[src/rtl/mem_wr_arb.sv]
// Round-robin write arbiter/sequencer for the shared memory register block.
// A requester holds req/req_data until its one-cycle ack; data is captured at grant.
module mem_wr_arb #(
    parameter int NUM_REQ = 4,
    parameter int DATA_W  = 6,
    parameter int TIMEOUT = 8,
    parameter int CNT_W   = 8,
    localparam int IDX_W  = $clog2(NUM_REQ)
) (
    input  logic                      in_clk,
    input  logic                      in_rst,
    input  logic [NUM_REQ-1:0]        req,
    input  logic [NUM_REQ*DATA_W-1:0] req_data,
    output logic [NUM_REQ-1:0]        ack,
    output logic [IDX_W-1:0]          grant_idx,
    output logic                      busy,
    output logic                      mem_wrt_en,
    output logic [DATA_W-1:0]         mem_data,
    input  logic                      mem_wrt_rd,
    output logic                      timeout_err,
    output logic [CNT_W-1:0]          wr_count
);

    typedef enum logic [1:0] {
        S_IDLE  = 2'd0,
        S_ISSUE = 2'd1,
        S_WAIT  = 2'd2,
        S_DONE  = 2'd3
    } state_e;

    localparam logic [7:0] TIMER_LAST = 8'(TIMEOUT - 1);

    state_e               state_q, state_d;
    logic [7:0]           timer_q, timer_d;
    logic [IDX_W-1:0]     ptr_q, ptr_d;
    logic [IDX_W-1:0]     grant_q, grant_d;
    logic [DATA_W-1:0]    data_q, data_d;
    logic [NUM_REQ-1:0]   ack_q, ack_d;
    logic                 busy_q, busy_d;
    logic                 en_q, en_d;
    logic                 terr_q, terr_d;
    logic [CNT_W-1:0]     cnt_q, cnt_d;

    logic                 win_found;
    logic [IDX_W-1:0]     win_idx;
    logic [IDX_W-1:0]     cand;
    logic                 wait_ok;
    logic                 wait_err;

    // Search starts one past the last winner, so that winner ends up last in line.
    always_comb begin
        win_found = 1'b0;
        win_idx   = '0;
        cand      = '0;
        for (int k = 1; k <= NUM_REQ; k++) begin
            cand = IDX_W'((int'(ptr_q) + k) % NUM_REQ);
            if (!win_found && req[cand]) begin
                win_found = 1'b1;
                win_idx   = cand;
            end
        end
    end

    always_ff @(posedge in_clk) begin
        if (in_rst) begin
            state_q <= S_IDLE;
            timer_q <= '0;
            ptr_q   <= IDX_W'(NUM_REQ - 1);
            grant_q <= '0;
            data_q  <= '0;
            ack_q   <= '0;
            busy_q  <= 1'b0;
            en_q    <= 1'b0;
            terr_q  <= 1'b0;
            cnt_q   <= '0;
        end else begin
            state_q <= state_d;
            timer_q <= timer_d;
            ptr_q   <= ptr_d;
            grant_q <= grant_d;
            data_q  <= data_d;
            ack_q   <= ack_d;
            busy_q  <= busy_d;
            en_q    <= en_d;
            terr_q  <= terr_d;
            cnt_q   <= cnt_d;
        end
    end

    always_comb begin
        state_d  = state_q;
        timer_d  = timer_q;
        wait_ok  = 1'b0;
        wait_err = 1'b0;
        case (state_q)
            S_IDLE: begin
                if (win_found) state_d = S_ISSUE;
            end
            S_ISSUE: begin
                timer_d = '0;
                state_d = S_WAIT;
            end
            S_WAIT: begin
                // A ready pulse on the final timer cycle still counts as success.
                if (mem_wrt_rd) begin
                    wait_ok = 1'b1;
                    state_d = S_DONE;
                end else if (timer_q == TIMER_LAST) begin
                    wait_err = 1'b1;
                    state_d  = S_DONE;
                end else begin
                    timer_d = timer_q + 8'd1;
                end
            end
            S_DONE: begin
                state_d = S_IDLE;
            end
            default: begin
                state_d = S_IDLE;
            end
        endcase
    end

    always_comb begin
        grant_d = grant_q;
        data_d  = data_q;
        ptr_d   = ptr_q;
        cnt_d   = cnt_q;
        ack_d   = '0;
        terr_d  = 1'b0;
        en_d    = (state_d == S_ISSUE);
        busy_d  = (state_d != S_IDLE);
        if (state_q == S_IDLE && win_found) begin
            grant_d = win_idx;
            data_d  = req_data[win_idx*DATA_W +: DATA_W];
        end
        if (wait_ok || wait_err) begin
            ack_d[grant_q] = 1'b1;
        end
        if (wait_ok) begin
            cnt_d = cnt_q + CNT_W'(1);
        end
        if (wait_err) begin
            terr_d = 1'b1;
        end
        if (state_q == S_DONE) begin
            ptr_d = grant_q;
        end
    end

    assign ack         = ack_q;
    assign grant_idx   = grant_q;
    assign busy        = busy_q;
    assign mem_wrt_en  = en_q;
    assign mem_data    = data_q;
    assign timeout_err = terr_q;
    assign wr_count    = cnt_q;

endmodule

[config.mk]
export PLATFORM = asap7
export DESIGN_NAME = mem_wr_arb
export DESIGN_NICKNAME = d
export VERILOG_FILES = /design/src/rtl/mem_wr_arb.sv
export SDC_FILE = /design/constraint.sdc
export NUM_CORES = 1
export LEC_CHECK = 0
export BUFFER_PORTS_ARGS = -buffer_cell BUFx2_ASAP7_75t_R
export CORE_ASPECT_RATIO = 0.75
export CORE_UTILIZATION = 50
export CORNER = BC
export CTS_CLUSTER_DIAMETER = 10
export DETAILED_ROUTE_END_ITERATION = 6
export PLACE_DENSITY = 0.76
export SYNTH_ARGS = -nofsm -noshare
export SYNTH_HDL_FRONTEND = slang
export SYNTH_SLANG_ARGS = --single-unit
[constraint.sdc]
# times in ps, capacitances in fF
create_clock -name in_clk -period 498 [get_ports in_clk]
set_input_delay 49.8 -clock in_clk [delete_from_list [all_inputs] [get_ports in_clk]]
set_output_delay 49.8 -clock in_clk [all_outputs]
set_load 0.5 [all_outputs]
[asap7_excerpts/config.mk]
# Some lines of asap7/config.mk
# A value set with ?= is a default, which the design's own settings replace.
export DONT_USE_CELLS          = *x1p*_ASAP7* *xp*_ASAP7*
export DONT_USE_CELLS          += SDF* ICG*
export PLACE_DENSITY ?= 0.60
export MIN_ROUTING_LAYER       ?= M2
export MIN_CLK_ROUTING_LAYER   ?= M4
export MAX_ROUTING_LAYER       ?= M7
[asap7_excerpts/tech.lef]
# Some lines of asap7/lef/asap7_tech_1x_201209.lef
LAYER M1
  TYPE ROUTING ;
  DIRECTION VERTICAL ;
  PITCH 0.036 ;
  WIDTH 0.018 ;
END M1
LAYER M2
  TYPE ROUTING ;
  DIRECTION HORIZONTAL ;
  WIDTH 0.018 ;
  PITCH 0.045 0.036 ;
END M2
LAYER M3
  TYPE ROUTING ;
  DIRECTION VERTICAL ;
  PITCH 0.036 ;
  WIDTH 0.018 ;
END M3
LAYER M4
  TYPE ROUTING ;
  DIRECTION HORIZONTAL ;
  PITCH 0.048 ;
  WIDTH 0.024 ;
END M4
LAYER M5
  TYPE ROUTING ;
  DIRECTION VERTICAL ;
  PITCH 0.048 ;
  WIDTH 0.024 ;
END M5
LAYER M6
  TYPE ROUTING ;
  DIRECTION HORIZONTAL ;
  PITCH 0.064 ;
  WIDTH 0.032 ;
END M6
LAYER M7
  TYPE ROUTING ;
  DIRECTION VERTICAL ;
  PITCH 0.064 ;
  WIDTH 0.032 ;
  TYPE ROUTING ;
  DIRECTION VERTICAL ;
END M7
# Some lines of asap7/lef/asap7sc7p5t_28_R_1x_220121a.lef
SITE asap7sc7p5t
  CLASS CORE ;
  SIZE 0.054 BY 0.270 ;
END asap7sc7p5t
[asap7_excerpts/setRC.tcl]
# Some lines of asap7/setRC.tcl
# kohm/um and fF/um, for estimates until the routed wires are extracted.
set_layer_rc -layer M2 -resistance 4.62311E-02 -capacitance 1.84542E-01
set_layer_rc -layer M3 -resistance 3.63251E-02 -capacitance 1.53955E-01
set_layer_rc -layer M4 -resistance 2.03083E-02 -capacitance 1.89434E-01
set_layer_rc -layer M5 -resistance 1.93005E-02 -capacitance 1.71593E-01
set_layer_rc -layer M6 -resistance 1.18619E-02 -capacitance 1.76146E-01
set_layer_rc -layer M7 -resistance 1.25311E-02 -capacitance 1.47030E-01
set_wire_rc -signal -resistance 3.23151E-02 -capacitance 1.73323E-01
set_wire_rc -clock -resistance 5.13971E-02 -capacitance 1.44549E-01
[asap7_excerpts/cells.lib]
/* Excerpt of the cell library that the flow read, with its values unchanged. It holds, for a
   selection of cell families, the type with the most total area after synthesis (run 1). It also
   covers part of the worst setup path after layout (run 1). Some of that path's arcs have their
   delay table, in full. All files have the units and conditions of the first. Other cells,
   attributes and tables are omitted. */
/* asap7/lib/NLDM/asap7sc7p5t_AO_RVT_FF_nldm_211120.lib.gz */
library (asap7sc7p5t_AO_RVT_FF_nldm_211120) {
  delay_model : table_lookup;
  capacitive_load_unit (1,ff);
  leakage_power_unit : "1pW";
  time_unit : "1ps";
  voltage_unit : "1V";
  input_threshold_pct_fall : 50;
  input_threshold_pct_rise : 50;
  nom_temperature : 0;
  nom_voltage : 0.77;
  output_threshold_pct_fall : 50;
  output_threshold_pct_rise : 50;
  slew_lower_threshold_pct_fall : 10;
  slew_lower_threshold_pct_rise : 10;
  slew_upper_threshold_pct_fall : 90;
  slew_upper_threshold_pct_rise : 90;
  operating_conditions (PVT_0P77V_0C) {
    process : 1;
    temperature : 0;
    voltage : 0.77;
  }
  cell (AO221x1_ASAP7_75t_R) {
    area : 0.1458;
    leakage_power () {
      value : 77.6341;
    }
    pin (Y) {
      direction : output;
      function : "(A1 * A2) + (B1 * B2) + (C)";
    }
    pin (A1) {
      direction : input;
      capacitance : 0.524398;
      rise_capacitance : 0.51688;
      fall_capacitance : 0.524398;
    }
    pin (A2) {
      direction : input;
      capacitance : 0.490212;
      rise_capacitance : 0.487368;
      fall_capacitance : 0.490212;
    }
    pin (B1) {
      direction : input;
      capacitance : 0.570435;
      rise_capacitance : 0.570421;
      fall_capacitance : 0.570435;
    }
    pin (B2) {
      direction : input;
      capacitance : 0.537586;
      rise_capacitance : 0.537586;
      fall_capacitance : 0.532511;
    }
    pin (C) {
      direction : input;
      capacitance : 0.534412;
      rise_capacitance : 0.526688;
      fall_capacitance : 0.534412;
    }
  }
}
/* asap7/lib/NLDM/asap7sc7p5t_INVBUF_RVT_FF_nldm_220122.lib.gz */
library (asap7sc7p5t_INVBUF_RVT_FF_nldm_211120) {
  lu_table_template (delay_template_7x7_x1) {
    variable_1 : input_net_transition;
    variable_2 : total_output_net_capacitance;
  }
  cell (INVx1_ASAP7_75t_R) {
    area : 0.04374;
    leakage_power () {
      value : 32.6162;
    }
    pin (Y) {
      direction : output;
      function : "!A";
      timing () {
        related_pin : "A";
        timing_sense : negative_unate;
        timing_type : combinational;
        cell_fall (delay_template_7x7_x1) {
          index_1 ("5, 10, 20, 40, 80, 160, 320");
          index_2 ("0.72, 1.44, 2.88, 5.76, 11.52, 23.04, 46.08");
          values ( \
            "4.69356, 6.37879, 9.72935, 16.3992, 29.7051, 56.2699, 109.458", \
            "5.91043, 7.93671, 11.3697, 17.9746, 31.2557, 57.8164, 110.967", \
            "7.4414, 10.1602, 14.3589, 21.2492, 34.4354, 61.0358, 114.182", \
            "9.35102, 13.0167, 18.6943, 27.2499, 40.9069, 67.4718, 120.526", \
            "11.6061, 16.525, 24.021, 35.6269, 53.035, 80.1167, 133.667", \
            "14.0438, 20.6049, 30.6629, 45.8437, 69.4384, 104.651, 159.314", \
            "15.9662, 24.7547, 38.2493, 58.9832, 90.5531, 137.12, 207.424" \
          );
        }
      }
    }
    pin (A) {
      direction : input;
      capacitance : 0.683716;
      rise_capacitance : 0.683678;
      fall_capacitance : 0.683716;
    }
  }
}
/* asap7/lib/NLDM/asap7sc7p5t_OA_RVT_FF_nldm_211120.lib.gz */
library (asap7sc7p5t_OA_RVT_FF_nldm_211120) {
  cell (OA211x2_ASAP7_75t_R) {
    area : 0.11664;
    leakage_power () {
      value : 109.87;
    }
    pin (Y) {
      direction : output;
      function : "(A1 * B * C) + (A2 * B * C)";
    }
    pin (A1) {
      direction : input;
      capacitance : 0.541166;
      rise_capacitance : 0.536639;
      fall_capacitance : 0.541166;
    }
    pin (A2) {
      direction : input;
      capacitance : 0.570419;
      rise_capacitance : 0.570067;
      fall_capacitance : 0.570419;
    }
    pin (B) {
      direction : input;
      capacitance : 0.437017;
      rise_capacitance : 0.437017;
      fall_capacitance : 0.430291;
    }
    pin (C) {
      direction : input;
      capacitance : 0.447261;
      rise_capacitance : 0.447261;
      fall_capacitance : 0.439142;
    }
  }
}
/* asap7/lib/NLDM/asap7sc7p5t_SIMPLE_RVT_FF_nldm_211120.lib.gz */
library (asap7sc7p5t_SIMPLE_RVT_FF_nldm_250407) {
  lu_table_template (delay_template_7x7) {
    variable_1 : input_net_transition;
    variable_2 : total_output_net_capacitance;
  }
  cell (AND3x1_ASAP7_75t_R) {
    area : 0.08748;
    cell_leakage_power : 64.4823;
    leakage_power () {
      value : 64.4823;
    }
    pin (Y) {
      direction : output;
      function : "(A * B * C)";
    }
    pin (A) {
      direction : input;
      capacitance : 0.653322;
      rise_capacitance : 0.652422;
      fall_capacitance : 0.653322;
    }
    pin (B) {
      direction : input;
      capacitance : 0.612447;
      rise_capacitance : 0.612447;
      fall_capacitance : 0.601276;
    }
    pin (C) {
      direction : input;
      capacitance : 0.645417;
      rise_capacitance : 0.645417;
      fall_capacitance : 0.633478;
    }
  }
  cell (AND5x1_ASAP7_75t_R) {
    area : 0.11664;
    pin (Y) {
      direction : output;
      function : "(A * B * C * D * E)";
      timing () {
        related_pin : "A";
        timing_sense : positive_unate;
        timing_type : combinational;
        cell_fall (delay_template_7x7) {
          index_1 ("5, 10, 20, 40, 80, 160, 320");
          index_2 ("5.76, 11.52, 23.04, 46.08, 92.16, 184.32, 368.64");
          values ( \
            "25.2818, 38.6413, 65.2552, 118.502, 224.931, 437.771, 863.259", \
            "27.0141, 40.3863, 67.0058, 120.247, 226.679, 439.525, 865.01", \
            "30.1078, 43.4786, 70.0941, 123.344, 229.672, 442.609, 868.104", \
            "34.7036, 48.095, 74.7125, 127.958, 234.391, 447.228, 872.723", \
            "40.7644, 54.2582, 80.8962, 134.08, 240.532, 453.397, 878.882", \
            "49.161, 62.6255, 89.2139, 142.561, 248.922, 461.733, 887.297", \
            "60.7866, 74.4316, 101.045, 154.285, 260.809, 473.476, 898.966" \
          );
        }
      }
    }
    pin (A) {
      direction : input;
      capacitance : 0.565781;
      rise_capacitance : 0.563914;
      fall_capacitance : 0.565781;
    }
    pin (B) {
      direction : input;
      capacitance : 0.521039;
      rise_capacitance : 0.521039;
      fall_capacitance : 0.510908;
    }
    pin (C) {
      direction : input;
      capacitance : 0.519626;
      rise_capacitance : 0.519626;
      fall_capacitance : 0.508592;
    }
    pin (D) {
      direction : input;
      capacitance : 0.519304;
      rise_capacitance : 0.519304;
      fall_capacitance : 0.507665;
    }
    pin (E) {
      direction : input;
      capacitance : 0.560405;
      rise_capacitance : 0.560405;
      fall_capacitance : 0.547897;
    }
  }
  cell (NOR2x1_ASAP7_75t_R) {
    area : 0.08748;
    pin (Y) {
      direction : output;
      function : "(!A * !B)";
      timing () {
        related_pin : "B";
        timing_sense : negative_unate;
        timing_type : combinational;
        cell_rise (delay_template_7x7) {
          index_1 ("5, 10, 20, 40, 80, 160, 320");
          index_2 ("0.72, 1.44, 2.88, 5.76, 11.52, 23.04, 46.08");
          values ( \
            "5.97304, 7.93538, 11.7201, 19.1487, 33.8854, 63.3077, 122.093", \
            "7.35075, 9.4301, 13.2457, 20.7021, 35.4657, 64.9064, 123.721", \
            "9.11875, 11.9025, 16.3684, 23.8618, 38.6546, 68.128, 126.977", \
            "11.4874, 15.1058, 20.9371, 30.0901, 45.1159, 74.5354, 133.43", \
            "14.5919, 19.3293, 27.0275, 39.0425, 57.5385, 87.6138, 146.398", \
            "18.7822, 24.9336, 34.8863, 50.7146, 75.1764, 112.421, 172.605", \
            "24.3169, 32.3296, 45.2711, 65.9873, 98.0907, 147.468, 222.148" \
          );
        }
      }
    }
    pin (A) {
      direction : input;
      capacitance : 1.08944;
      rise_capacitance : 1.05275;
      fall_capacitance : 1.08944;
    }
    pin (B) {
      direction : input;
      capacitance : 1.10419;
      rise_capacitance : 1.10419;
      fall_capacitance : 1.10223;
    }
  }
}
/* asap7/lib/NLDM/asap7sc7p5t_SEQ_RVT_FF_nldm_220123.lib */
library (asap7sc7p5t_SEQ_RVT_FF_nldm_220123) {
  cell (DFFHQNx1_ASAP7_75t_R) {
    area : 0.2916;
    leakage_power () {
      value : 150.698;
    }
    pin (QN) {
      direction : output;
      function : "IQN";
    }
    pin (CLK) {
      direction : input;
      capacitance : 0.52201;
      rise_capacitance : 0.517449;
      fall_capacitance : 0.52201;
    }
    pin (D) {
      direction : input;
      capacitance : 0.62135;
      rise_capacitance : 0.62135;
      fall_capacitance : 0.619256;
    }
    ff (IQN,IQNN) {
      clocked_on : "CLK";
      next_state : "!D";
    }
  }
}
# == Cells and area after synthesis (run 1), for the excerpt's cell types ==
# synth_cell_usage
lib_cell,count,area_um2
DFFHQNx1,35,10.206
AND3x1,22,1.925
INVx1,34,1.487
AO221x1,10,1.458
OA211x2,10,1.166
NOR2x1,9,0.787
AND5x1,2,0.233
other types (27),99,11.066
all cells,221,28.329

# == Worst setup path after layout (run 1), arc by arc ==
# Loads are pin plus wire capacitance. Wire resistance can move a delay away from a plain table lookup.
# layout_path_start
path_kind,reg-to-reg
launch_clk_at_ps,38.1
# layout_arcs
lib_cell,pins,edges,input_wire_delay_ps,in_slew_ps,fanout,output_load_fF,arc_delay_ps,out_arrival_ps
DFFHQNx1,CLK->QN,rise->rise,0.0,26.5,10,10.12,67.9,106.0
INVx1,A->Y,rise->fall,2.3,70.9,5,4.26,27.7,136.0
AND5x1,A->Y,fall->fall,0.7,38.4,4,3.07,27.9,164.6
OR5x1,C->Y,fall->fall,0.3,19.2,2,2.62,39.6,204.5
XNOR2x1,B->Y,fall->fall,0.2,22.1,1,1.25,19.1,223.9
NOR2x1,B->Y,fall->rise,0.1,13.2,1,0.68,7.8,231.7
# layout_capture
arrival_ps,231.8
required_ps,529.0
path_slack_ps,297.2

==> out/metrics.cfg, run 1 <==
[floorplan]
fp.dieW_um=10.7
die_area_um2=91.1
rows=23
initial_core_util_pct=52.8
ioPinCount=54
core_area_um2=53.7
die_height_um=8.52

[yosys]
synth_nets=252
ys_seq_area_share_pct=36.0
async_flop_share_pct=0
synth_top_area_share_pct=36.0
synth_cells=221
ys_types=34
syn-mean-instance-area_um2=0.128
netlist_area_um2=28.3
synth_area_leaders=DFFHQNx1 (36%), AND3x1 (6.8%), INVx1 (5.2%)
synth_top_flop_cell=DFFHQNx1
netlist.top_cell.by_area=DFFHQNx1
yosysWarnings=1
synth-seq-cells=35

[placed_design]
gp_congestion=0.487
dp.cells=311
post-dp-hpwl_um=435
io_buffers=53

[timing]
post-route-period-util_pct=40.3
period_needed_ps=201
finalHoldViolCount=0
setup_viol=0
final.setup.tns_ps=0
max_slew_margin_pct=72.2
drv_slew=0
worst_slew_pin_slew_ps=88.9
max_freq_mhz=4980
skew_ps=3.17
rsz0062_at_grt=false

[grt]
grt_max_degree=19
grt_use_total_pct=7.73
grt_pass1_wl_um=897
grt_remaining_overflow=0
grt_pass1_vias=2016

[clock_network]
cts_root_buf=BUFx2
cts.hold.buffers_added=0
htree_levels=2
ctsResizeCount=0
cts.sinks=35
clk_pin_slew_ps=27
cts_buffers=5
cts_tree=built
cts_setup_buffers=0
clk_latency_ps=39
cts_buffer_depth=2

[detailed_routing]
vias=2186
final_antenna_net_count=0
wirelength_um=559
drtIter0Drc=84
dr.pass1.iters=4
wl_per_cell_um=1.75
viasPerCell=6.85
drc=0

[setup_path]
r2r_end=timer_q[2]$_SDFFE_PP0P_
required_ps=529
ff2ff_setup_slack_ps=297
rr_startpoint=state_q[1]$_SDFF_PP0_
r2r_cells=5
worst-endpoint-arrival_ps=232
cp_max_fo=10
worstSetupPathType=reg -> reg
endpoint_kind=flop
crit_path_start_kind=flop

[job]
drv_cap=0

[hold_path]
min-delay-path-class=in -> reg
whs_path_depth=2
min_to=timer_q[5]$_SDFFE_PP0P_
worstHoldStart=in_rst

[run_status]
status=completed

[pwr]
p_leak_nw=20.4
vdd_ir_drop_max_mv=4.96
p_per_area_nw_per_um2=11500

[cells_and_area]
area_growth_pct=20.1
diodes=0
drive_gt1_share_pct=36.6
finalNetCount=303
instances_no_fill=319

flip-flops by register name, summed over array words and instances (netlist names):
register	cells
grant_idx	2
timer_q	8
mem_wrt_en	1
mem_data	6
state_q	2
ack	4
busy	1
wr_count	8
ptr_q	2
timeout_err	1
logic make-up after synthesis:
| kind of cell | count (synthesis) | synth area share [%] |
|---|---|---|
| flip-flops | 35 | 36.0 |
| AND/OR/NAND/NOR | 85 | 29.4 |
| XOR/XNOR | 7 | 4.12 |
| buffers and inverters | 45 | 9.26 |
| AO/OA/AOI/OAI | 49 | 21.2 |
placed cells by master, fill, tap and decap left out, types with 9 or more instances in the layout:
cell type	instances
AND3x1	22
AO21x1	9
AO221x1	10
BUFx2	58
DFFHQNx1	35
INVx1	34
NAND2x1	10
NOR2x1	9
OA211x2	10
OR3x1	9
worst max-delay path by stage:
| stage | start | endpoint | depth (start not counted) |
|---|---|---|---|
| 3_3_place_gp | req[1] | mem_data[0]$_SDFFE_PP0P_ | 6 |
| 5_1_grt | state_q[1]$_SDFF_PP0_ | timer_q[2]$_SDFFE_PP0P_ | 5 |
| 6_report | state_q[1]$_SDFF_PP0_ | timer_q[2]$_SDFFE_PP0P_ | 5 |
| 2_1_floorplan | timer_q[0]$_SDFFE_PP0P_ | timer_q[7]$_SDFFE_PP0P_ | 5 |
| 4_1_cts | state_q[1]$_SDFF_PP0_ | timer_q[2]$_SDFFE_PP0P_ | 5 |
| 3_5_place_dp | req[1] | mem_data[0]$_SDFFE_PP0P_ | 6 |
power breakdown:
part           internal, mW  switching (mW)  total [mW]
Sequential            0.134          0.0192       0.154
Combinational        0.0578          0.0592       0.117
Clock                0.0804          0.0403       0.121
layout make-up:
class | instances | area, um2
clock buffers | 8 | 1.47
multi-input cells | 141 | 15.5
well taps | 46 | 1.34
inverters | 36 | 1.65
repair buffers | 53 | 3.86
fillers | 303 | 19.6
flip-flops and latches | 35 | 10.2
layer usage:
metal | GRT usage, % | wire, um | up-vias
M1 | - | - | 877
M2 | 18.8 | 221 | 1104
M3 | 13.1 | 232 | 168
M4 | 3.31 | 70 | 37
M5 | 2.79 | 34 | 0
M6 | 0 | 0 | 0
M7 | 0 | 0 | -
critical path: stages, from the launching register on:
cell      delay [ps]
DFFHQNx1          68
INVx1             28
AND5x1            28
OR5x1             40
XNOR2x1           19
NOR2x1             8
through the flow:
step | setup WS [ps] | power (mW) | area [um2] | hold WS [ps] | utilization (%)
2_1_floorplan | 312 | 0.256 | 28.3 | 37.7 | -
5_1_grt | 290 | 0.402 | 34.0 | 30.7 | 63.4
6_report | 297 | 0.391 | 34.0 | 32.2 | 63.4
4_1_cts | 299 | 0.392 | 34.0 | 31.1 | 63.4
3_3_place_gp | 280 | 0.274 | 32.6 | 38.3 | 60.7
3_5_place_dp | 278 | 0.274 | 32.6 | 39.2 | 60.7
cell usage after synthesis (all sizes together), types with 3 or more instances:
library cell	count
OR5	3
AND2	7
DFFHQN	35
OR3	11
OR4	8
OR2	4
NAND3	3
XNOR2	7
NOR2	11
AND4	3
AO32	4
INV	36
BUF	9
OA211	10
AOI21	4
NAND2	10
OAI21	4
AO21	9
AND3	22
AO221	10
OA21	5
Power figures use the tool's default switching activity.
==> run 2: changes to the inputs <==
clock period = 190 ps   (was 498 ps; I/O delays follow)
==> run 2 against run 1 <==
Compared with the run above: via count up 2.4%; wire length down 1.3%; non-clock buffer count up 17; critical path type unchanged.
==> out/metrics.cfg, run 2 (synthesis gave the netlist of run 1 again) <==
[timing]
worst_slew_pin_slew_ps=55.4
rsz0062_at_grt=false
setup_viol=0
finalHoldViolCount=0
period_needed_ps=179
skew_ps=2.76
drv_slew=0
max_slew_margin_pct=82.7
max_freq_mhz=5580
final.setup.tns_ps=0
post-route-period-util_pct=94.4

[setup_path]
r2r_cells=5
ff2ff_setup_slack_ps=11
required_ps=223
cp_slowest_stage_delay_ps=54
cp_common_cell=OA211x2
crit_chain=NAND2x1 > OA211x2 > OAI21x1 > AO221x1 > OA211x2
crit_path_start_kind=flop
crit_path_top_delay_cell=DFFHQNx1
rr_startpoint=ptr_q[0]$_SDFFE_PP1P_
r2r_end=mem_data[0]$_SDFFE_PP0P_
crit_buf_inv=0
crit_family=compound AO/OA/AOI/OAI gates
cp_max_fo=9
endpoint_kind=flop
worst-endpoint-arrival_ps=213
worstSetupPathType=reg -> reg

[clock_network]
cts_buffers=5
cts.sinks=35
cts_root_buf=BUFx2
cts_buffer_depth=2
clk_pin_slew_ps=25
cts_tree=built
ctsResizeCount=0
cts.hold.buffers_added=0
htree_levels=2
cts_setup_buffers=0
clk_latency_ps=38

[hold_path]
min_to=timer_q[5]$_SDFFE_PP0P_
min-delay-path-class=in -> reg
worstHoldStart=in_rst
whs_path_depth=2

[grt]
grt_pass1_wl_um=858
grt_pass1_vias=2029
grt_use_total_pct=7.58
grt_remaining_overflow=0
grt_max_degree=16

[floorplan]
rows=23
die_height_um=8.52
ioPinCount=54
initial_core_util_pct=52.8
core_area_um2=53.7
die_area_um2=91.1
fp.dieW_um=10.7

[pwr]
p_per_area_nw_per_um2=27800
vdd_ir_drop_max_mv=10.9
p_leak_nw=22.1

[cells_and_area]
diodes=0
finalNetCount=320
instances_no_fill=336
final_common_cell=BUFx2
fillCellCount=310
drive_gt1_share_pct=40.3
layout_common_cells=BUFx2 (59), DFFHQNx1 (35), INVx1 (34)
area_growth_pct=24.3

[run_status]
status=completed

[detailed_routing]
dr.pass1.iters=3
wirelength_um=552
dr_wl_m4_um=66
drc=0
drtIter0Drc=75
drt-m2-wl_um=233
dr_wl_m3_um=219
final_antenna_net_count=0
viasPerCell=6.66
vias=2238
wl_per_cell_um=1.64

[placed_design]
io_buffers=53
post-dp-hpwl_um=450
dp.cells=328
gp_congestion=0.528

[job]
drv_cap=0

## run 2: cell count changes in the layout (fill, tap and decap cells not counted)
cell | previous run | this run
BUFx6f | 0 | 1
BUFx2 | 58 | 59
BUFx3 | 0 | 16
BUFx24 | 2 | 1
## run 2: area by class of cell
type	instances	area [um2]	share of cell area, %
Multi-Input combinational cell	141	15.5	44.0
Sequential cell	35	10.2	29.0
Timing Repair Buffer	70	5.41	15.4
Inverter	36	1.65	4.68
Tap cell	46	1.34	3.81
Clock buffer	8	1.11	3.15
## run 2: worst max-delay path by stage
stage | from | end | slack (ps) | cells after the start
5_1_grt | ptr_q[0]$_SDFFE_PP1P_ | mem_data[0]$_SDFFE_PP0P_ | 6 | 5
4_1_cts | ptr_q[0]$_SDFFE_PP1P_ | mem_data[0]$_SDFFE_PP0P_ | 12 | 5
3_5_place_dp | ptr_q[0]$_SDFFE_PP1P_ | mem_data[0]$_SDFFE_PP0P_ | 10 | 5
3_3_place_gp | ptr_q[0]$_SDFFE_PP1P_ | mem_data[0]$_SDFFE_PP0P_ | 11 | 5
6_report | ptr_q[0]$_SDFFE_PP1P_ | mem_data[0]$_SDFFE_PP0P_ | 11 | 5
2_1_floorplan | timer_q[0]$_SDFFE_PP0P_ | timer_q[7]$_SDFFE_PP0P_ | 4 | 5
## run 2: where the power goes
part / internal (mW) / switching (mW) / leakage (nW)
clock network: 0.147 / 0.0960 / 0.946
registers: 0.352 / 0.0363 / 5.64
logic: 0.172 / 0.174 / 15.6
total: 0.671 / 0.307 / 22.1
## run 2: worst register-to-register path: stages (launching register included)
cell and delay, ps:
DFFHQNx1 54, NAND2x1 11, OA211x2 33, OAI21x1 28
AO221x1 29, OA211x2 19
## run 2: per-stage QoR
step / instance area, um2 / hold slack, ps / worst slack [ps] / util [%] / power, mW
2_1_floorplan: 28.3 / 18.3 / 4.35 / - / 0.670
3_3_place_gp: 34.1 / 38.6 / 10.6 / 63.6 / 0.743
3_5_place_dp: 34.1 / 40.2 / 9.56 / 63.6 / 0.745
4_1_cts: 35.2 / 1.87 / 12.2 / 65.6 / 0.980
5_1_grt: 35.2 / 1.99 / 5.75 / 65.6 / 1.01
6_report: 35.2 / 4.22 / 10.6 / 65.6 / 0.978
## run 2: metal layers
layer	global-route usage [%]	share of wire, %	vias up
M1	-	-	911
M2	18.6	42	1144
M3	12.4	40	146
M4	3.13	12	37
M5	3.33	6.0	0
M6	0	0	0
M7	0	0	-
==> run 3: changes to the inputs <==
CORE_ASPECT_RATIO = 1.4   (was 0.75)
==> run 3 against run 2 <==
Compared with the run above: non-clock buffer count grew 1; sequential share of layout area is essentially flat; core utilization shrank 1.1 points; first-iteration DRC count shrank 37%; sequential cell count is the same; clock power shrank 40%; hold slack lost 0.22 ps; critical path type unchanged; total power shrank 10%; register-to-register slack is essentially flat; combinational power is essentially flat; die area grew 0.12%.
==> out/metrics.cfg, run 3 (synthesis gave the netlist of run 1 again) <==
[timing]
worst_slew_pin_slew_ps=52.3
max_slew_margin_pct=83.7
setup_viol=0
post-route-period-util_pct=93.8
skew_ps=3.43
finalHoldViolCount=0
fin_ws_ps=11.7
max_freq_mhz=5610
period_needed_ps=178
final.setup.tns_ps=0
drv_slew=0
rsz0062_at_grt=false

[floorplan]
die_height_um=10.9
fp.dieW_um=8.36
ioPinCount=54
initial_core_util_pct=51.9
core_area_um2=54.6
die_area_um2=91.2
rows=32

[grt]
grt_use_total_pct=7.53
grt_pass1_vias=2125
grt_pass1_wl_um=885
grt_remaining_overflow=0
grt_max_degree=15

[clock_network]
htree_levels=2
cts_tree=built
cts.sinks=35
ctsResizeCount=0
cts_setup_buffers=0
cts_buffer_depth=2
cts.hold.buffers_added=0
clk_latency_ps=39
cts_buffers=5
clk_pin_slew_ps=25
cts_root_buf=BUFx2

[setup_path]
cp_max_fo=4
ff2ff_setup_slack_ps=12
r2r_end=timer_q[2]$_SDFFE_PP0P_
rr_startpoint=timer_q[2]$_SDFFE_PP0P_
crit_path_start_kind=flop
endpoint_kind=flop
endpoint=timer_q[2]$_SDFFE_PP0P_
crit_buf_inv=0
cp_slowest_stage_delay_ps=52
path_depth=5
crit_path_top_delay_cell=DFFHQNx1
critPathLaunch=timer_q[2]$_SDFFE_PP0P_
required_ps=223
crit_family=simple AND/OR/NAND/NOR gates
crit_chain=NOR3x1 > AND5x1 > OR5x1 > XNOR2x1 > NOR2x1
worstSetupPathType=reg -> reg
worst-endpoint-arrival_ps=211
r2r_cells=5

[hold_path]
min-delay-path-class=in -> reg
worstHoldStart=in_rst

[detailed_routing]
dr.pass1.iters=3
dr_wl_m4_um=68
drt-m2-wl_um=170
dr_wl_m3_um=278
wl_per_cell_um=1.49
final_antenna_net_count=0
viasPerCell=6.10
wirelength_um=529
drc=0
vias=2167
drtIter0Drc=47

[cells_and_area]
drive_gt1_share_pct=40.5
final_common_cell=BUFx2
instances_no_fill=355
diodes=0
area_growth_pct=24.4
finalNetCount=321
layout_common_cells=BUFx2 (59), DFFHQNx1 (35), INVx1 (34)
fillCellCount=295

[placed_design]
io_buffers=53
post-dp-hpwl_um=440
dp.cells=347
dp_slack_ps=9.27
gp_congestion=0.539

[pwr]
power_uw=880
p_per_area_nw_per_um2=25000
p_leak_nw=21.5
vdd_ir_drop_max_mv=4.41

[run_status]
status=completed

[job]
drv_cap=0

## run 3: changes by cell type in the layout (fill, tap and decap cells not counted), sizes merged
cell and change:
BUF -1, INV +2
## run 3: routing by layer
metal / up-vias / GRT usage, % / share of wire [%]
M1: 915 / - / -
M2: 1134 / 13.2 / 32
M5: 0 / 2.48 / 2.3
M3: 105 / 16.1 / 53
M7: - / 0 / 0
M4: 13 / 4.94 / 13
M6: 0 / 0 / 0
## run 3: cell type report
type                            count  area (um2)  share of cell area (%)
Multi-Input combinational cell    141        15.5                    44.0
Sequential cell                    35        10.2                    29.0
Timing Repair Buffer               71        5.44                    15.4
Tap cell                           64        1.87                    5.30
Inverter                           36        1.65                    4.68
Clock buffer                        6       0.437                    1.24
Clock inverter                      2       0.146                   0.414
## run 3: worst register-to-register path: stages, from the launching register on
cell and delay, ps:
DFFHQNx1 52, NOR3x1 25, AND5x1 30, OR5x1 39, XNOR2x1 19, NOR2x1 8
## run 3: worst min path at each step
stage | to | slack [ps] | cells past startpoint
after floorplan | mem_wrt_en$_SDFF_PP0_ | 18 | 1
after global placement | ack[1]$_SDFF_PP0_ | 40 | 1
after detailed placement | ack[1]$_SDFF_PP0_ | 40 | 1
after CTS | timeout_err$_SDFF_PP0_ | 4 | 3
after global routing | timeout_err$_SDFF_PP0_ | 4 | 3
final | timer_q[6]$_SDFFE_PP0P_ | 4 | 3
## run 3: power breakdown
group / leakage, nW / internal, mW / total (mW) / switching, mW
combinational: 15.5 / 0.173 / 0.347 / 0.174
clock: 0.359 / 0.0480 / 0.147 / 0.0987
sequential: 5.64 / 0.352 / 0.386 / 0.0335
## run 3: through the flow
stage               hold slack, ps  instance area, um2  utilization, %
global route                  4.08                35.2            64.6
floorplan                     18.3                28.3               -
finish                        4.00                35.2            64.6
global placement              39.9                34.7            63.5
detailed placement            39.8                34.7            63.5
CTS                           3.78                35.2            64.6
